==> src/rtl/display_framebuffer_arbiter.sv <==
// Double-buffered frame store arbiter: the display driver reads the front
// bank with absolute priority, host writes drain from a small FIFO into the
// back bank in idle cycles, and bank swaps happen only on frame_complete.
//
// state   | meaning
// IDLE    | no swap requested
// PENDING | swap requested, waits for frame_complete with an empty FIFO
module display_framebuffer_arbiter #(
  parameter  int rows       = 8,
  parameter  int columns    = 32,
  parameter  int bitwidth   = 8,
  parameter  int fifo_depth = 4,
  localparam int row_w      = $clog2(rows),
  localparam int col_w      = $clog2(columns),
  localparam int addr_w     = 1 + row_w + col_w,
  localparam int pix_w      = 3 * bitwidth
) (
  input  logic              clk,
  input  logic              rst,
  input  logic              frame_complete,
  input  logic              disp_req,
  input  logic [row_w-1:0]  disp_row,
  input  logic [col_w-1:0]  disp_col,
  output logic [pix_w-1:0]  disp_pixel,
  output logic              disp_valid,
  input  logic              wr_valid,
  output logic              wr_ready,
  input  logic [row_w-1:0]  wr_row,
  input  logic [col_w-1:0]  wr_col,
  input  logic [pix_w-1:0]  wr_data,
  input  logic              swap_req,
  output logic              swap_pending,
  output logic              swap_done,
  output logic              front_bank,
  output logic [addr_w-1:0] mem_addr,
  output logic              mem_we,
  output logic [pix_w-1:0]  mem_wdata,
  input  logic [pix_w-1:0]  mem_rdata
);

  localparam int ptr_w   = $clog2(fifo_depth);
  localparam int cnt_w   = ptr_w + 1;
  localparam int entry_w = row_w + col_w + pix_w;

  localparam logic [0:0] IDLE    = 1'b0;
  localparam logic [0:0] PENDING = 1'b1;

  logic [entry_w-1:0] fifo_mem [fifo_depth];
  logic [ptr_w-1:0]   wr_ptr, rd_ptr;
  logic [cnt_w-1:0]   count_q;
  logic               ready_q;
  logic               fifo_empty, push, pop, rd_sel, swap_go;
  logic [entry_w-1:0] head;
  logic [addr_w-1:0]  addr_q;
  logic               rd_pend_q;
  logic [0:0]         state_q;

  assign fifo_empty   = (count_q == '0);
  assign wr_ready     = ready_q && (count_q < cnt_w'(fifo_depth));
  assign push         = wr_valid && wr_ready;
  // rst gates the read path so the memory port stays quiet while in reset
  assign rd_sel       = rst && disp_req;
  assign pop          = rst && !disp_req && !fifo_empty;
  assign head         = fifo_mem[rd_ptr];
  assign swap_go      = (state_q == PENDING) && frame_complete && fifo_empty && !pop;
  assign swap_pending = (state_q == PENDING);

  // memory port arbitration: display read, else FIFO drain, else hold address
  always_comb begin
    mem_addr  = addr_q;
    mem_we    = 1'b0;
    mem_wdata = head[pix_w-1:0];
    if (rd_sel) begin
      mem_addr = {front_bank, disp_row, disp_col};
    end else if (pop) begin
      mem_addr = {~front_bank, head[entry_w-1 -: row_w], head[pix_w +: col_w]};
      mem_we   = 1'b1;
    end
  end

  // last driven address, so an idle port does not toggle the address bus
  always_ff @(posedge clk or negedge rst) begin
    if (!rst) addr_q <= '0;
    else      addr_q <= mem_addr;
  end

  // host accepts writes only from the first clock after reset release
  always_ff @(posedge clk or negedge rst) begin
    if (!rst) ready_q <= 1'b0;
    else      ready_q <= 1'b1;
  end

  // FIFO storage, no reset needed since count gates every read
  always_ff @(posedge clk) begin
    if (push) fifo_mem[wr_ptr] <= {wr_row, wr_col, wr_data};
  end

  // FIFO pointers and occupancy
  always_ff @(posedge clk or negedge rst) begin
    if (!rst) begin
      wr_ptr  <= '0;
      rd_ptr  <= '0;
      count_q <= '0;
    end else begin
      if (push) wr_ptr <= wr_ptr + 1'b1;
      if (pop)  rd_ptr <= rd_ptr + 1'b1;
      case ({push, pop})
        2'b10:   count_q <= count_q + 1'b1;
        2'b01:   count_q <= count_q - 1'b1;
        default: count_q <= count_q;
      endcase
    end
  end

  // two-stage read pipeline: RAM latency, then registered pixel output
  always_ff @(posedge clk or negedge rst) begin
    if (!rst) begin
      rd_pend_q  <= 1'b0;
      disp_valid <= 1'b0;
      disp_pixel <= '0;
    end else begin
      rd_pend_q  <= rd_sel;
      disp_valid <= rd_pend_q;
      if (rd_pend_q) disp_pixel <= mem_rdata;
    end
  end

  // swap sequencing; the bank toggles only when no write is in flight
  always_ff @(posedge clk or negedge rst) begin
    if (!rst) begin
      state_q    <= IDLE;
      front_bank <= 1'b0;
      swap_done  <= 1'b0;
    end else begin
      swap_done <= swap_go;
      if (swap_go) front_bank <= ~front_bank;
      case (state_q)
        IDLE:    if (swap_req) state_q <= PENDING;
        PENDING: if (swap_go)  state_q <= IDLE;
        default: state_q <= IDLE;
      endcase
    end
  end

endmodule

==> config.mk <==
export PLATFORM = asap7
export DESIGN_NAME = display_framebuffer_arbiter
export DESIGN_NICKNAME = d
export VERILOG_FILES = /design/src/rtl/display_framebuffer_arbiter.sv
export SDC_FILE = /design/constraint.sdc
export NUM_CORES = 1
export LEC_CHECK = 0
export BUFFER_PORTS_ARGS = -buffer_cell BUFx2_ASAP7_75t_R
export CORE_UTILIZATION = 52
export CORNER = TC
export DETAILED_ROUTE_END_ITERATION = 8
export PLACE_DENSITY = 0.82
export SYNTH_ARGS = -nofsm -noshare
export SYNTH_HDL_FRONTEND = slang
export SYNTH_SLANG_ARGS = --single-unit
==> constraint.sdc <==
# times in ps, capacitances in fF
create_clock -name clk -period 420 [get_ports clk]
set_input_delay 21 -clock clk [delete_from_list [all_inputs] [get_ports clk]]
set_output_delay 21 -clock clk [all_outputs]
set_load 1 [all_outputs]
==> asap7_excerpts/config.mk <==
# Excerpt of asap7/config.mk
# The design's config.mk overrides what is set with ?=.
export DONT_USE_CELLS          = *x1p*_ASAP7* *xp*_ASAP7*
export DONT_USE_CELLS          += SDF* ICG*
export IO_PLACER_H             ?= M4
export IO_PLACER_V             ?= M5
export PLACE_DENSITY ?= 0.60
export MIN_ROUTING_LAYER       ?= M2
export MIN_CLK_ROUTING_LAYER   ?= M4
export MAX_ROUTING_LAYER       ?= M7
==> asap7_excerpts/tech.lef <==
# Excerpt of asap7/lef/asap7_tech_1x_201209.lef
LAYER M2
  TYPE ROUTING ;
  DIRECTION HORIZONTAL ;
  WIDTH 0.018 ;
  PITCH 0.045 0.036 ;
END M2
LAYER M3
  TYPE ROUTING ;
  DIRECTION VERTICAL ;
  PITCH 0.036 ;
  WIDTH 0.018 ;
END M3
LAYER M4
  TYPE ROUTING ;
  DIRECTION HORIZONTAL ;
  PITCH 0.048 ;
  WIDTH 0.024 ;
END M4
LAYER M5
  TYPE ROUTING ;
  DIRECTION VERTICAL ;
  PITCH 0.048 ;
  WIDTH 0.024 ;
END M5
LAYER M6
  TYPE ROUTING ;
  DIRECTION HORIZONTAL ;
  PITCH 0.064 ;
  WIDTH 0.032 ;
END M6
LAYER M7
  TYPE ROUTING ;
  DIRECTION VERTICAL ;
  PITCH 0.064 ;
  WIDTH 0.032 ;
  TYPE ROUTING ;
  DIRECTION VERTICAL ;
END M7
# Excerpt of asap7/lef/asap7sc7p5t_28_R_1x_220121a.lef
SITE asap7sc7p5t
  CLASS CORE ;
  SIZE 0.054 BY 0.270 ;
END asap7sc7p5t
==> asap7_excerpts/setRC.tcl <==
# Excerpt of asap7/setRC.tcl
# kohm/um and fF/um, for estimates until the routed wires are extracted.
set_layer_rc -layer M2 -resistance 4.62311E-02 -capacitance 1.84542E-01
set_layer_rc -layer M3 -resistance 3.63251E-02 -capacitance 1.53955E-01
set_layer_rc -layer M4 -resistance 2.03083E-02 -capacitance 1.89434E-01
set_layer_rc -layer M5 -resistance 1.93005E-02 -capacitance 1.71593E-01
set_layer_rc -layer M6 -resistance 1.18619E-02 -capacitance 1.76146E-01
set_layer_rc -layer M7 -resistance 1.25311E-02 -capacitance 1.47030E-01
set_wire_rc -signal -resistance 3.23151E-02 -capacitance 1.73323E-01
set_wire_rc -clock -resistance 5.13971E-02 -capacitance 1.44549E-01
==> asap7_excerpts/cells.lib <==
/* An excerpt, not the whole library; the values are those that the flow read. It holds, for a
   selection of cell families, the type with the most total area after synthesis (run 1). It also
   covers part of the worst setup path after synthesis (run 1). Delay tables are given for some arcs
   of that path, cut to the rows and columns near its slews and loads. Where several tables fit an
   arc's edges, the slowest sets its delay; tables that set no delay on this path are left out. The
   other tables are samples, cut to their first index points. Units and nominal conditions, the same
   in each file, are given once. Everything else is left out. */
/* asap7/lib/NLDM/asap7sc7p5t_AO_RVT_TT_nldm_211120.lib.gz */
library (asap7sc7p5t_AO_RVT_TT_nldm_211120) {
  delay_model : table_lookup;
  capacitive_load_unit (1,ff);
  leakage_power_unit : "1pW";
  time_unit : "1ps";
  voltage_unit : "1V";
  input_threshold_pct_fall : 50;
  input_threshold_pct_rise : 50;
  nom_temperature : 25;
  nom_voltage : 0.7;
  output_threshold_pct_fall : 50;
  output_threshold_pct_rise : 50;
  slew_lower_threshold_pct_fall : 10;
  slew_lower_threshold_pct_rise : 10;
  slew_upper_threshold_pct_fall : 90;
  slew_upper_threshold_pct_rise : 90;
  operating_conditions (PVT_0P7V_25C) {
    process : 1;
    temperature : 25;
    voltage : 0.7;
  }
  lu_table_template (delay_template_7x7_x1) {
    variable_1 : input_net_transition;
    variable_2 : total_output_net_capacitance;
  }
  power_lut_template (power_template_7x7_x1) {
    variable_1 : input_transition_time;
    variable_2 : total_output_net_capacitance;
  }
  cell (AO21x1_ASAP7_75t_R) {
    area : 0.08748;
    leakage_power () {
      value : 121.333;
    }
    pin (Y) {
      direction : output;
      function : "(A1 * A2) + (B)";
      max_capacitance : 46.08;
      internal_power () {
        related_pin : "B";
        when : "(!A1 * !A2)";
        rise_power (power_template_7x7_x1) {
          index_1 ("5, 10, 20");
          index_2 ("0.72, 1.44, 2.88");
          values ( \
            "0.101072, 0.105126, 0.108445", \
            "0.096912, 0.100737, 0.104178", \
            "0.092836, 0.0960597, 0.100402" \
          );
        }
      }
    }
    pin (A1) {
      direction : input;
      capacitance : 0.556025;
    }
    pin (A2) {
      direction : input;
      capacitance : 0.57002;
    }
    pin (B) {
      direction : input;
      capacitance : 0.570737;
    }
  }
  cell (AO32x1_ASAP7_75t_R) {
    area : 0.11664;
    pin (Y) {
      direction : output;
      function : "(A1 * A2 * A3) + (B1 * B2)";
      max_capacitance : 46.08;
      timing () {
        related_pin : "B2";
        timing_sense : positive_unate;
        timing_type : combinational;
        when : "(A1 * A2 * !A3 * B1)";
        cell_rise (delay_template_7x7_x1) {
          index_1 ("5, 10, 20, 40");
          index_2 ("1.44, 2.88");
          values ( \
            "26.6416, 33.3191", \
            "27.7718, 34.4384", \
            "30.023, 36.6939", \
            "34.0447, 40.776" \
          );
        }
      }
    }
    pin (A1) {
      direction : input;
      capacitance : 0.502399;
    }
    pin (A2) {
      direction : input;
      capacitance : 0.416872;
    }
    pin (A3) {
      direction : input;
      capacitance : 0.465327;
    }
    pin (B1) {
      direction : input;
      capacitance : 0.443051;
    }
    pin (B2) {
      direction : input;
      capacitance : 0.401133;
    }
  }
  cell (AOI21x1_ASAP7_75t_R) {
    area : 0.11664;
    pin (Y) {
      direction : output;
      function : "(!A1 * !B) + (!A2 * !B)";
      max_capacitance : 23.04;
      timing () {
        related_pin : "A2";
        timing_sense : negative_unate;
        timing_type : combinational;
        cell_rise (delay_template_7x7_x1) {
          index_1 ("20, 40");
          index_2 ("0.36, 0.72, 1.44");
          values ( \
            "12.4691, 14.1163, 17.1697", \
            "15.6743, 17.6764, 21.3561" \
          );
        }
      }
    }
    pin (A1) {
      direction : input;
      capacitance : 1.11252;
    }
    pin (A2) {
      direction : input;
      capacitance : 0.963289;
    }
    pin (B) {
      direction : input;
      capacitance : 1.13437;
    }
  }
}
/* asap7/lib/NLDM/asap7sc7p5t_INVBUF_RVT_TT_nldm_220122.lib.gz */
library (asap7sc7p5t_INVBUF_RVT_TT_nldm_211120) {
  lu_table_template (delay_template_7x7_x1) {
    variable_1 : input_net_transition;
    variable_2 : total_output_net_capacitance;
  }
  cell (BUFx3_ASAP7_75t_R) {
    area : 0.08748;
    pin (Y) {
      direction : output;
      function : "A";
      max_capacitance : 92.16;
      timing () {
        related_pin : "A";
        timing_sense : positive_unate;
        timing_type : combinational;
        cell_fall (delay_template_7x7_x1) {
          index_1 ("10, 20, 40, 80");
          index_2 ("5.76, 11.52");
          values ( \
            "24.3236, 30.9962", \
            "27.9728, 34.4761", \
            "34.4179, 41.1153", \
            "43.3931, 50.3196" \
          );
        }
      }
    }
    pin (A) {
      direction : input;
      capacitance : 0.62959;
    }
  }
}
/* asap7/lib/NLDM/asap7sc7p5t_OA_RVT_TT_nldm_211120.lib.gz */
library (asap7sc7p5t_OA_RVT_TT_nldm_211120) {
  cell (OA211x2_ASAP7_75t_R) {
    area : 0.11664;
    leakage_power () {
      value : 158.446;
    }
    pin (Y) {
      direction : output;
      function : "(A1 * B * C) + (A2 * B * C)";
      max_capacitance : 92.16;
    }
    pin (A1) {
      direction : input;
      capacitance : 0.488092;
    }
    pin (A2) {
      direction : input;
      capacitance : 0.516908;
    }
    pin (B) {
      direction : input;
      capacitance : 0.393812;
    }
    pin (C) {
      direction : input;
      capacitance : 0.404454;
    }
  }
}
/* asap7/lib/NLDM/asap7sc7p5t_SEQ_RVT_TT_nldm_220123.lib */
library (asap7sc7p5t_SEQ_RVT_TT_nldm_220123) {
  lu_table_template (delay_template_7x7) {
    variable_1 : input_net_transition;
    variable_2 : total_output_net_capacitance;
  }
  power_lut_template (passive_power_template_7x1) {
    variable_1 : input_transition_time;
  }
  cell (DFFASRHQNx1_ASAP7_75t_R) {
    area : 0.37908;
    pin (QN) {
      direction : output;
      function : "IQN";
      max_capacitance : 46.08;
      timing () {
        related_pin : "CLK";
        timing_sense : non_unate;
        timing_type : rising_edge;
        cell_fall (delay_template_7x7) {
          index_1 ("5, 10, 20");
          index_2 ("1.44, 2.88, 5.76, 11.52");
          values ( \
            "58.133, 67.2161, 80.6453, 102.26", \
            "59.8579, 68.9454, 82.3745, 103.994", \
            "63.2169, 72.3062, 85.7377, 107.359" \
          );
        }
      }
    }
    pin (CLK) {
      direction : input;
      capacitance : 0.462899;
    }
    pin (D) {
      direction : input;
      capacitance : 0.561679;
    }
    pin (RESETN) {
      direction : input;
      capacitance : 0.73979;
    }
    pin (SETN) {
      direction : input;
      capacitance : 1.07945;
    }
    ff (IQN,IQNN) {
      clear : "!SETN";
      clocked_on : "CLK";
      next_state : "!D";
      preset : "!RESETN";
    }
  }
  cell (DFFHQNx1_ASAP7_75t_R) {
    area : 0.2916;
    leakage_power () {
      value : 229.737;
    }
    pin (QN) {
      direction : output;
      function : "IQN";
      max_capacitance : 46.08;
    }
    pin (CLK) {
      direction : input;
      capacitance : 0.474736;
      internal_power () {
        when : "(!D * !QN)";
        fall_power (passive_power_template_7x1) {
          index_1 ("5, 10, 20");
          values ( \
            "0.573837, 0.570405, 0.564506" \
          );
        }
      }
    }
    pin (D) {
      direction : input;
      capacitance : 0.558822;
    }
    ff (IQN,IQNN) {
      clocked_on : "CLK";
      next_state : "!D";
    }
  }
}
/* asap7/lib/NLDM/asap7sc7p5t_SIMPLE_RVT_TT_nldm_211120.lib.gz */
library (asap7sc7p5t_SIMPLE_RVT_TT_nldm_211120) {
  lu_table_template (delay_template_7x7_x1) {
    variable_1 : input_net_transition;
    variable_2 : total_output_net_capacitance;
  }
  cell (AND3x1_ASAP7_75t_R) {
    area : 0.08748;
    pin (Y) {
      direction : output;
      function : "(A * B * C)";
      max_capacitance : 46.08;
      timing () {
        related_pin : "B";
        timing_sense : positive_unate;
        timing_type : combinational;
        cell_fall (delay_template_7x7_x1) {
          index_1 ("20, 40, 80");
          index_2 ("0.72, 1.44");
          values ( \
            "19.7583, 22.4385", \
            "24.8667, 27.6454", \
            "31.8246, 34.7575" \
          );
        }
      }
    }
    pin (A) {
      direction : input;
      capacitance : 0.589755;
    }
    pin (B) {
      direction : input;
      capacitance : 0.553015;
    }
    pin (C) {
      direction : input;
      capacitance : 0.55229;
    }
  }
  cell (NOR2x1_ASAP7_75t_R) {
    area : 0.08748;
    leakage_power () {
      value : 82.0628;
    }
    pin (Y) {
      direction : output;
      function : "(!A * !B)";
      max_capacitance : 46.08;
    }
    pin (A) {
      direction : input;
      capacitance : 1.00136;
    }
    pin (B) {
      direction : input;
      capacitance : 1.01718;
    }
  }
  cell (OR3x2_ASAP7_75t_R) {
    area : 0.10206;
    pin (Y) {
      direction : output;
      function : "(A) + (B) + (C)";
      max_capacitance : 92.16;
      timing () {
        related_pin : "C";
        timing_sense : positive_unate;
        timing_type : combinational;
        cell_fall (delay_template_7x7_x1) {
          index_1 ("10, 20");
          index_2 ("2.88, 5.76");
          values ( \
            "40.3225, 46.9183", \
            "42.3487, 48.9779" \
          );
        }
      }
    }
    pin (A) {
      direction : input;
      capacitance : 0.59146;
    }
    pin (B) {
      direction : input;
      capacitance : 0.551112;
    }
    pin (C) {
      direction : input;
      capacitance : 0.58047;
    }
  }
}
After elaboration in Yosys (flattened, before gate mapping). Memory sizes are Yosys's and may differ from the RTL's. Cells that the tools add are included.

Muxes and demuxes: 10. Eq/ne operators: 2. Reduce and logical (&&, ||, !) cells: 13. Bitwise gates (word level): 2. $lt $le $gt $ge: 1. Add/subtract/negate cells: 4.

Operators with widths (count): 2-to-1 mux 9 bit (2); logical AND 1 bit (8); 2-to-1 mux 1 bit (6); one-hot mux 3 bit (2 select lines) (1); adder 2 x 1 -> 2 bit (second input constant) (2); adder 3 x 1 -> 3 bit (second input constant) (1); logical NOT 1 bit (3); logical NOT 3 bit (1); < comparator 3 bit (second input constant) (1); subtractor 3 x 1 -> 3 bit (second input constant) (1); == test 2 x 1 -> 1 bit (second input constant) (1); == test 2 bit (second input constant) (1); inverter 1 bit (2); one-hot mux 1 bit (2 select lines) (1); nonzero test 2 bit (1).

Logic and storage cells: 44. RAM bits: 128. Memories kept: 1. Output and inout port bits: 63. Register bits: 46. Bits of input ports: 70.

Memories: fifo_mem (words 4, width 32, rd ports 1, clocked after Yosys merged registers in 0, wr ports 1, line 48) `logic [entry_w-1:0] fifo_mem [fifo_depth];`.

Longest topological paths before layout. Gate-level depths: netlist (run 1).

Depth after elaboration: 7. Depth in mapped cells: 6. Depth with buffers taken out: 5.

Worst setup path after synthesis (run 1). Ideal clock, no wire load.

Path type: reg-to-reg. From: reg count_q[0]. To: reg addr_q[0]. Data arrival time: 218.0 ps. Required time: 391.6 ps. Stages on the path, launching flop included: 6. Setup slack: 173.6 ps. Path buffers: 1. Library setup time: 28.4 ps. Clock period less this slack: 246.4 ps. Cell sequence: DFFASRHQNx1 -> AND3x1 -> OR3x2 -> BUFx3 -> AOI21x1 -> AO32x1.

Longest elaborated chain between the ends: 5.

Ends and longest elaborated chain: from (decl) (line 50) `logic [cnt_w-1:0] count_q;`; from (signal assigned) (line 108) `2'b10: count_q <= count_q + 1'b1;`; from (signal assigned) (line 109) `2'b01: count_q <= count_q - 1'b1;`; from (signal assigned) (line 110) `default: count_q <= count_q;`; logical NOT 3 bit (line 58) `assign fifo_empty = (count_q == '0);`; logical NOT 1 bit (line 63) `assign pop = rst && !disp_req && !fifo_empty;`; logical AND 1 bit (line 63); 2-to-1 mux 9 bit (line 75) `end else if (pop) begin`; 2-to-1 mux 9 bit (line 73) `if (rd_sel) begin`; named net mem_addr[0] (line 35) `output logic [addr_w-1:0] mem_addr,`; to (signal assigned) (line 84) `else addr_q <= mem_addr;`; to (decl) (line 54) `logic [addr_w-1:0] addr_q;`.

The timed path passes the listed nets, and every way through them passes these cells. A chain may end at the register's enable or synchronous reset.

Worst setup path after layout (run 1).
From: reg count_q[0]. To: out mem_addr[3].

Longest elaborated chain between the ends: 5.

Ends and longest elaborated chain (line): logical NOT 3 bit (58); logical NOT 1 bit (63); logical AND 1 bit (63); 2-to-1 mux 9 bit (75); 2-to-1 mux 9 bit (73); to (decl) (35).

Every way passes these cells.

Use of the excerpt's cells after synthesis (run 1).
Instances and area: DFFHQNx1 (count 128, area 37.325 µm²); DFFASRHQNx1 (count 46, area 17.438 µm²); AO21x1 (count 198, area 17.321 µm²); NOR2x1 (count 151, area 13.209 µm²); OA211x2 (count 40, area 4.666 µm²); BUFx3 (count 14, area 1.225 µm²); AOI21x1 (count 10, area 1.166 µm²); AO32x1 (count 8, area 0.933 µm²); AND3x1 (count 5, area 0.437 µm²); OR3x2 (count 1, area 0.102 µm²); other types (18) (count 253, area 19.100 µm²); total (count 854, area 112.922 µm²).

Slew, load and delay along the worst setup path after synthesis (run 1). Ideal clock, no wire load.

Path type: reg-to-reg. Clock arrival at the launching flip-flop: 0.0 ps.

Arcs: DFFASRHQNx1 (timing arc CLK to QN, edge in and out rise to fall, input transition 0.0 ps, load 3.84 fF, cell delay 70.0 ps); AND3x1 (timing arc B to Y, edge in and out fall to fall, input transition 44.3 ps, load 1.12 fF, cell delay 27.2 ps); OR3x2 (timing arc C to Y, edge in and out fall to fall, input transition 11.7 ps, load 4.08 fF, cell delay 43.4 ps); BUFx3 (timing arc A to Y, edge in and out fall to fall, input transition 23.6 ps, load 9.63 fF, cell delay 33.5 ps); AOI21x1 (timing arc A2 to Y, edge in and out fall to rise, input transition 26.1 ps, load 0.40 fF, cell delay 13.6 ps); AO32x1 (timing arc B2 to Y, edge in and out rise to rise, input transition 18.7 ps, load 1.56 fF, cell delay 30.3 ps).

Data arrival time: 218.0 ps. Required time: 391.6 ps. Setup slack: 173.6 ps.

==> metrics.md, run 1 <==
| Metric | Value |
|---|---|
| Status | `completed` |
| Critical path arrival | `377 ps` |
| Cell Pwr Density | `17800 mW/mm^2` |
| Largest net degree at the start of global routing | `131` |
| HPWL Detailed | `1290 um` |
| CTS tree | `built` |
| First-pass GRT wire length | `3890 um` |
| Critical Path End Type | `primary output` |
| CTS Buffer Depth | `2` |
| Clock power frac | `0.177` |
| Share of cells above drive strength 1 | `0.394` |
| Peak supply drop | `6910 uV` |
| Clock skew | `6.35 ps` |
| Ports | `133` |
| Total negative slack | `0 ps` |
| Setup CP Type | `flop to primary output` |
| Period minus WS final | `398 ps` |
| Footprint of the multi-input gates | `47.7 um^2` |
| Final nets | `1309` |
| Root Driver | `BUFx4` |
| Flop-to-flop setup slack | `122 ps` |
| Total grt overflow | `0` |
| Die X | `16.7 um` |
| Hold slack | `2.13 ps` |
| Int Pwr | `1.76 mW` |
| CP Data Required Time | `399 ps` |
| Prevailing post-synth register cell | `DFFHQNx1` |
| Worst R2R Start | `count_q[0]` |
| CP Max Fanout | `23` |
| Slew headroom | `0.457` |
| Die height | `16.7 um` |
| Site Rows | `54` |
| Post-route ant nets | `0` |
| Final setup vio count | `0` |
| Post-Syn Instances | `854` |
| Synth Register Bits | `174` |
| # fillers | `938` |
| Sequential cell area | `54.8 um^2` |
| DRT Pass-1 Iters | `4` |
| Max-slew violation count | `0` |
| Routed Wire Length | `2390 um` |
| Worst slew pin tran | `174 ps` |
| Clk slew on worst S/H paths | `18 ps` |
| Die ar. | `280 um^2` |
| Area after DPL | `123 um^2` |
| Leading area contributor after synthesis | `DFFHQNx1` |
| H-tree levels | `4` |
| Fin cells | `1360` |
| Antenna cell count | `0` |
| TritonCTS buffer count | `17` |
| R2R depth | `5` |
| Inst Count DP | `1091` |
| Final period utilization | `0.947` |
| DRC viols | `0` |
| TritonCTS Sinks | `174` |
| Leak | `112 nW` |
| Synthesis-to-finish area growth | `30.3%` |
| Syn avg cell area | `0.132 um^2` |
| Worst r2r dst | `addr_q[4]` |
| Post-synth top cells | `AO21x1 (198), NOR2x1 (151), DFFHQNx1 (128)` |
| Net Sw Frac | `0.326` |
| Routed len/inst | `1.76 um` |
| Post-route cell area | `147 um^2` |
| Initial DRC Count | `204` |
| Buffers on Ports | `132` |
| Most common cell in the netlist | `AO21x1` |
| Critical Path Source Type | `flop` |
| DR vias | `8671` |
| Unrepaired setup endpoints after global routing | `no` |
| Asr flop ratio synth | `0.264` |
| FMAX | `2.51 GHz` |
| Skew-Pair Late Insertion Delay | `85 ps` |
| Comb power frac | `0.427` |
| Core Area | `214 um^2` |
| Register area share after synthesis | `0.485` |
| Vias in the first global route | `8281` |
| Gr usage total | `0.105` |
| Largest cells by area after synthesis | `DFFHQNx1 (33%), DFFASRHQNx1 (15%), AO21x1 (15%), NOR2x1 (12%), OA211x2 (4.1%)` |
| Final hold violations | `0` |
| Seq pwr share | `0.396` |
| Initial Util | `0.527` |
| Post-Syn Area | `113 um^2` |
| Hold Crit Class | `primary input to asynchronous set/reset pin` |
| NetSw | `0.855 mW` |
| CP startpoint | `count_q[0]` |
| MaxCap Viol Count | `0` |
| Vias per cell | `6.38` |
| Share of the synthesized area in the top cell type | `0.331` |
| Synth Warn # | `1` |
| GPL Wtd Cong | `0.523` |
| CP endpoint | `mem_addr[3]` |
| Netlist cell types | `28` |
-- what timing repair did --
item / in CTS / in global routing
hold endpoints to repair: 179 / 12
hold buffers: 225 / 11
resized for setup: 0 / 0
endpoints found under the setup margin: 0 / 8
setup buffers: 0 / 1
-- worst min path at each step --
stage	from	endpoint	slack [ps]	cells past startpoint
2_1_floorplan	rst	addr_q[0]	-0.2	0
3_3_place_gp	rst	addr_q[0]	34	1
3_5_place_dp	rst	addr_q[0]	34	1
4_1_cts	disp_col[1]	addr_q[1]	-37	2
5_1_grt	mem_rdata[3]	disp_pixel[3]	0.09	5
6_report	rst	addr_q[0]	2	4
-- final cells by class --
type,instances,share of cell area
Tap cell,108,0.0214
Timing Repair Buffer,379,0.191
Tie cell,47,0.0140
Clock buffer,22,0.0334
Multi-Input combinational cell,513,0.324
Sequential cell,174,0.372
Clock inverter,10,0.0112
Inverter,107,0.0320
-- metrics by stage --
stage / setup WS, ps / util / power (mW)
5_1_grt: 11.8 / 0.687 / 2.71
6_report: 22.4 / 0.687 / 2.62
3_5_place_dp: 102 / 0.576 / 2.05
4_1_cts: 7.39 / 0.683 / 2.60
3_3_place_gp: 105 / 0.576 / 2.04
2_1_floorplan: 174 / - / 1.89
-- state kept, by name, summed over array words and instances (netlist names) --
name / count
front_bank: 1
disp_valid: 1
swap_pending: 1
rd_ptr: 2
count_q: 3
addr_q: 9
fifo_mem: 128
swap_done: 1
disp_pixel: 24
rd_pend_q: 1
ready_q: 1
wr_ptr: 2
-- critical path, cell delays in order, from the launching register on --
cell and delay, ps:
DFFASRHQNx1 79, AND3x1 29, OR3x2 72, OR3x1 47, AO32x1 34, BUFx2 23
-- cell families after synthesis --
| kind of cell | after synthesis | share of synthesized area |
|---|---|---|
| and+or+nand+nor | 244 | 0.193 |
| DFF | 174 | 0.485 |
| xor gates and xnor gates | 6 | 0.00852 |
| AOI/OAI and AO/OA | 263 | 0.222 |
| buffers and inverters | 166 | 0.0919 |
| other | 1 | 0.000387 |
-- metal layers --
metal	vias up	track usage	routed length, um	part of all wire
M1	3486	-	-	-
M2	4517	0.236	853	0.36
M3	577	0.221	1230	0.51
M4	91	0.0211	233	0.097
M5	0	0.0334	76	0.032
M6	0	0	0	0
M7	-	0	0	0
-- layout by cell type (no fill, tap or decap), types with 2 or more instances in the layout --
master        instances
AND5x1                3
XNOR2x2               6
AND4x1                2
AO21x1              198
BUFx24                3
OR3x1                10
OA211x2              40
INVx5                 3
BUFx2               368
AOI21x1              10
INVx2                 2
AND3x1                5
INVx6                 2
DFFHQNx1            128
OA21x2                4
NAND2x1              42
AND2x2               27
BUFx3                 6
BUFx10               17
DFFASRHQNx1          46
CKINVDCx5p33          3
TIEHIx1              47
AO32x1                8
BUFx6f                4
INVx3                 2
NOR2x1              151
INVx1               105
-- power by group through the flow --
stage	sequential (mW)	clock, mW	combinational, mW
after global placement	1.05	0	0.991
after floorplan	1.04	0	0.854
after CTS	1.04	0.465	1.10
final	1.04	0.463	1.12
after global routing	1.05	0.480	1.18
after detailed placement	1.05	0	1.00
Power figures use the tool's default switching activity.
==> run 2: changes to the inputs <==
--- a/config.mk
+++ b/config.mk
@@ -5,6 +5,7 @@
 export SDC_FILE = /design/constraint.sdc
 export NUM_CORES = 1
 export LEC_CHECK = 0
+export ABC_AREA = 1
 export BUFFER_PORTS_ARGS = -buffer_cell BUFx2_ASAP7_75t_R
 export CORE_UTILIZATION = 52
 export CORNER = TC
==> run 2 against run 1 <==
Fmax grew 2.2%. Non-clock buffer count grew 13. Power rose by 0.49%. Sequential power is 6% lower. Clock skew barely moved. Via count up 8.8%. Core utilization fell by 1.8 points. Design area rose by 8.8%. Final cell count rose by 11%. Worst hold slack improved by 2.7 ps. Flip-flop and latch count is the same.
==> metrics.md, run 2 <==
| Metric | Value |
|---|---|
| Status | `completed` |
| Worst R2R Start | `count_q[2]` |
| Core Area | `239 um^2` |
| Antenna cell count | `0` |
| Final nets | `1457` |
| Root Driver | `BUFx4` |
| Site Rows | `57` |
| FMAX | `2.57 GHz` |
| Critical Path End Type | `primary output` |
| Gr usage total | `0.103` |
| Core Util, Final | `0.669` |
| Biggest regs | `fifo_mem (128), disp_pixel (24), addr_q (9)` |
| Final setup vio count | `0` |
| Setup Fix Bufs, Post-CTS | `0` |
| Routed len/inst | `1.69 um` |
| Vias in the first global route | `9122` |
| Total grt overflow | `0` |
| Initial DRC Count | `172` |
| Leak | `123 nW` |
| Post-Syn Area | `127 um^2` |
| Share of the synthesized area in the top cell type | `0.295` |
| Top reg by flops | `fifo_mem` |
| Wire length on M4 | `232 um` |
| Netlist cell types | `29` |
| Inst Count DP | `1243` |
| Synth Warn # | `1` |
| Synth Register Bits | `174` |
| Share of cells above drive strength 1 | `0.332` |
| Hold path cells | `5` |
| Post-route cell area | `160 um^2` |
| Largest net degree at the start of global routing | `57` |
| CP Data Required Time | `399 ps` |
| Asr flop ratio synth | `0.264` |
| Max-slew violation count | `0` |
| Post-synth top cells | `NAND2x1 (226), AO21x1 (185), INVx1 (145)` |
| Cell Pwr Density | `16400 mW/mm^2` |
| CTS Buffer Depth | `2` |
| Synthesis-to-finish area growth | `26.4%` |
| Max reg flops | `128` |
| Hold Crit Class | `primary input to flop` |
| Unrepaired setup endpoints after global routing | `no` |
| CP Max Fanout | `42` |
| First-pass GRT wire length | `4160 um` |
| Most common cell after layout, fill and taps aside | `BUFx2` |
| Worst Hold End | `disp_pixel[8]` |
| Peak supply drop | `6030 uV` |
| Area after DPL | `136 um^2` |
| Total negative slack | `0 ps` |
| Commonest cells after routing, fill and taps aside | `BUFx2 (372), NAND2x1 (226), AO21x1 (185), INVx1 (143), DFFHQNx1 (128)` |
| R2R depth | `5` |
| Post-route ant nets | `0` |
| GPL Wtd Cong | `0.535` |
| Clk slew on worst S/H paths | `18 ps` |
| DRT Pass-1 Iters | `4` |
| Critical path arrival | `368 ps` |
| Prevailing post-synth register cell | `DFFHQNx1` |
| Worst r2r dst | `fifo_mem[3][30]` |
| Die height | `17.6 um` |
| Routed Wire Length | `2560 um` |
| Leading area contributor after synthesis | `DFFHQNx1` |
| Clock skew | `6.38 ps` |
| Final hold violations | `0` |
| Critical Path Source Type | `flop` |
| Most common cell in the netlist | `NAND2x1` |
| M3 wire len | `1320 um` |
| Register area share after synthesis | `0.432` |
| CTS tree | `built` |
| WL M2 | `935 um` |
| Worst slew pin tran | `220 ps` |
| DRC viols | `0` |
| TritonCTS buffer count | `17` |
| Vias per cell | `6.23` |
| TritonCTS Sinks | `174` |
| Hold_sp | `mem_rdata[8]` |
| Skew-Pair Late Insertion Delay | `86 ps` |
| Setup CP Type | `flop to primary output` |
| Ports | `133` |
| H-tree levels | `4` |
| Post-Syn Instances | `994` |
| Die X | `17.6 um` |
| Die ar. | `310 um^2` |
| CP startpoint | `rd_ptr[1]` |
| Initial Util | `0.529` |
| Buffers on Ports | `132` |
| DR vias | `9431` |
| Slew headroom | `0.314` |
| MaxCap Viol Count | `0` |
| Fin cells | `1514` |
| Flop-to-flop setup slack | `93 ps` |
| HPWL Detailed | `1580 um` |
| Period minus WS final | `389 ps` |
| Syn avg cell area | `0.127 um^2` |
| Largest cells by area after synthesis | `DFFHQNx1 (29%), NAND2x1 (16%), DFFASRHQNx1 (14%), AO21x1 (13%), OAI21x1 (6.9%)` |
| Final period utilization | `0.926` |
==> run 2: cells by family (layout without fill, tap and decap cells) <==
logic type	Yosys count	in the layout	synth area share
and+or+nand+nor	312	312	0.225
AOI/OAI and AO/OA	290	290	0.227
buffers and inverters	212	572	0.108
DFF	174	174	0.432
xor gates and xnor gates	5	5	0.00633
other	1	47	0.000345
==> run 2: layer usage <==
metal / GRT usage / part of all wire / up-vias
M1: - / - / 3826
M2: 0.232 / 0.36 / 4990
M3: 0.220 / 0.52 / 519
M4: 0.0225 / 0.091 / 96
M5: 0.0275 / 0.028 / 0
M6: 0 / 0 / 0
M7: 0 / 0 / -
==> run 2: cell type report <==
| class | count | area [um^2] |
|---|---|---|
| timing repair buffer | 392 | 29.0 |
| sequential | 174 | 54.8 |
| clock buffer | 24 | 5.51 |
| fill | 1158 | 79.2 |
| tap | 114 | 3.32 |
| tie | 47 | 2.06 |
| multi-input combinational | 607 | 58.2 |
| clock inverter | 8 | 0.714 |
| inverter | 148 | 6.58 |
==> run 2: where the power goes <==
| group | switching [mW] | internal (mW) |
|---|---|---|
| Sequential | 0.122 | 0.860 |
| Clock | 0.192 | 0.287 |
| Combinational | 0.629 | 0.542 |
==> run 2: critical path: stages (launching register included) <==
cell and delay, ps:
DFFASRHQNx1 65, INVx2 76, BUFx3 56, AO21x1 24, AO21x1 20, NAND2x1 10
BUFx2 20
==> run 2: worst max-delay path by stage <==
stage	slack [ps]	end
after floorplan	172	fifo_mem[3][24]
after global placement	107	fifo_mem[3][6]
after detailed placement	103	fifo_mem[3][6]
after CTS	33	mem_wdata[9]
after global routing	16	mem_wdata[9]
final	31	mem_wdata[9]
==> run 2: what timing repair did <==
item	in CTS	in global routing
hold buffers	239	0
hold endpoints to repair	215	0
resized for setup	0	0
==> run 2: stage by stage <==
| step | hold WS [ps] | worst slack, ps | power (mW) |
|---|---|---|---|
| after floorplan | -0.163 | 172 | 1.95 |
| after global placement | 20.2 | 107 | 2.10 |
| after detailed placement | 20.8 | 103 | 2.12 |
| after CTS | 1.98 | 32.8 | 2.64 |
| after global routing | 0.0913 | 16.0 | 2.73 |
| final | 4.79 | 31.0 | 2.63 |
==> run 3: changes to the inputs <==
--- a/config.mk
+++ b/config.mk
@@ -10,7 +10,9 @@
 export CORE_UTILIZATION = 52
 export CORNER = TC
 export DETAILED_ROUTE_END_ITERATION = 8
-export PLACE_DENSITY = 0.82
+export PLACE_DENSITY = 0.84
+export RECOVER_POWER = 25
+export SLEW_MARGIN = 30
 export SYNTH_ARGS = -nofsm -noshare
 export SYNTH_HDL_FRONTEND = slang
 export SYNTH_SLANG_ARGS = --single-unit
==> run 3 against run 2 <==
Largest cell class unchanged. The flow now finishes with violations (max-slew violations). Sequential share of layout area barely moved. Flip-flop and latch count did not move. Clock-buffer cell count fell by 6. Global-route usage barely moved. Critical path type unchanged.
==> metrics.md, run 3 (synthesized netlist as in run 2, its figures left out) <==
| Metric | Value |
|---|---|
| Final hold violations | `0` |
| Critical path arrival | `363 ps` |
| Clock skew | `6.82 ps` |
| Fin cells | `1512` |
| Post-route ant nets | `0` |
| Tot Pwr | `2.57 mW` |
| Gr usage total | `0.103` |
| Total negative slack | `0 ps` |
| GRT Max-Usage Layer | `M3` |
| Max reg flops | `128` |
| Leak | `122 nW` |
| Die height | `17.6 um` |
| FMAX | `2.60 GHz` |
| CP Max Fanout | `49` |
| Die X | `17.6 um` |
| Core Area | `239 um^2` |
| HPWL Detailed | `1570 um` |
| DRC viols | `0` |
| Hold_sp | `mem_rdata[10]` |
| Max-slew violation count | `50` |
| TritonCTS buffer count | `17` |
| Setup CP Type | `flop to primary output` |
| Initial Util | `0.529` |
| Post-CTS Resized | `0` |
| Worst R2R Start | `rd_pend_q` |
| Worst r2r dst | `disp_pixel[16]` |
| Peak supply drop | `6550 uV` |
| Site Rows | `57` |
| CTS Buffer Depth | `2` |
| GPL Wtd Cong | `0.551` |
| Initial DRC Count | `204` |
| Worst slew pin tran | `417 ps` |
| Buffers on Ports | `132` |
| Ports | `133` |
| H-tree levels | `4` |
| First-pass GRT wire length | `4200 um` |
| Die ar. | `310 um^2` |
| Antenna cell count | `0` |
| M2 Use GR | `0.226` |
| Critical Path End Type | `primary output` |
| Flop-to-flop setup slack | `70 ps` |
| Wire length on M4 | `199 um` |
| WL M2 | `945 um` |
| R2R depth | `4` |
| Final nets | `1455` |
| Sequential cell area | `54.8 um^2` |
| CP Data Required Time | `399 ps` |
| Failing checks | `max-slew violations` |
| Most common cell after layout, fill and taps aside | `BUFx2` |
| Vias per cell | `6.13` |
| Core Util, Final | `0.669` |
| Hold path cells | `5` |
| Routed Wire Length | `2560 um` |
| Unrepaired setup endpoints after global routing | `no` |
| Cell Pwr Density | `16100 mW/mm^2` |
| Hold Crit Class | `primary input to flop` |
| Clk slew on worst S/H paths | `19 ps` |
| Routed len/inst | `1.69 um` |
| Period minus WS final | `384 ps` |
| M3 wire len | `1350 um` |
| Commonest cells after routing, fill and taps aside | `BUFx2 (371), NAND2x1 (226), AO21x1 (185), INVx1 (144), DFFHQNx1 (128)` |
| CTS tree | `built` |
| Biggest regs | `fifo_mem (128), disp_pixel (24), addr_q (9)` |
| Root Driver | `BUFx4` |
| Worst Hold End | `disp_pixel[10]` |
| TritonCTS Sinks | `174` |
| MaxCap Viol Count | `0` |
| Share of cells above drive strength 1 | `0.330` |
| DR vias | `9273` |
| Synthesis-to-finish area growth | `26.3%` |
| Skew-Pair Late Insertion Delay | `86 ps` |
| Critical Path Source Type | `flop` |
| M3 GRT Util | `0.227` |
| Grt M4 use | `0.0199` |
| Inst Count DP | `1242` |
| Vias in the first global route | `9097` |
| # fillers | `1162` |
| Slew headroom | `-0.305` |
| Status | `finished with violations` |
| Footprint of the multi-input gates | `58.0 um^2` |
| Final setup vio count | `0` |
| DRT Pass-1 Iters | `4` |
| Largest net degree at the start of global routing | `57` |
| Total grt overflow | `0` |
| Top reg by flops | `fifo_mem` |
| Final period utilization | `0.915` |
## run 3: power by group
group | switching [mW] | internal, mW
clock network | 0.211 | 0.212
logic | 0.628 | 0.541
registers | 0.120 | 0.859
total | 0.959 | 1.61
## run 3: worst max path at each step
stage               start              end  slack (ps)  cells after the start
4_1_cts        count_q[0]      mem_addr[2]          39                      7
5_1_grt        count_q[0]      mem_addr[7]          24                      7
6_report        rd_ptr[1]      mem_addr[7]          36                      6
2_1_floorplan     ready_q  fifo_mem[3][24]         172                      7
3_5_place_dp   count_q[2]  fifo_mem[3][30]         100                      5
3_3_place_gp   count_q[2]  fifo_mem[3][30]         106                      5
## run 3: final cells by class
| type | instances | share of cell area |
|---|---|---|
| multi-input cells | 607 | 0.363 |
| flip-flops and latches | 174 | 0.342 |
| repair buffers | 390 | 0.181 |
| inverters | 148 | 0.0410 |
| well taps | 114 | 0.0208 |
| clock buffers | 18 | 0.0238 |
| tie cells | 47 | 0.0128 |
| clock inverters | 14 | 0.0159 |
## run 3: layer usage
metal	part of all wire	vias to the layer above
M1	-	3823
M2	0.37	4931
M3	0.53	436
M4	0.078	83
M5	0.028	0
M6	0	0
M7	0	-
## run 3: timing repair
item                                   4_1_cts  5_1_grt
endpoints found under the hold margin      186        1
hold buffers                               237        1
setup buffers                                0        0
## run 3: through the flow
step                      setup WS, ps  cell area (um^2)  hold slack (ps)
after floorplan                    172               129           -0.163
after global placement             106               136             39.8
after detailed placement          99.7               136             40.6
after CTS                         39.3               160             1.94
after global routing              24.2               160             1.73
final                             35.8               160             5.05
## run 3: critical path, stage by stage (launching register included)
cell and delay, ps:
DFFASRHQNx1 65, INVx2 86, AO21x1 40, NOR2x1 13
OAI21x1 19, AOI21x1 15, BUFx2 23
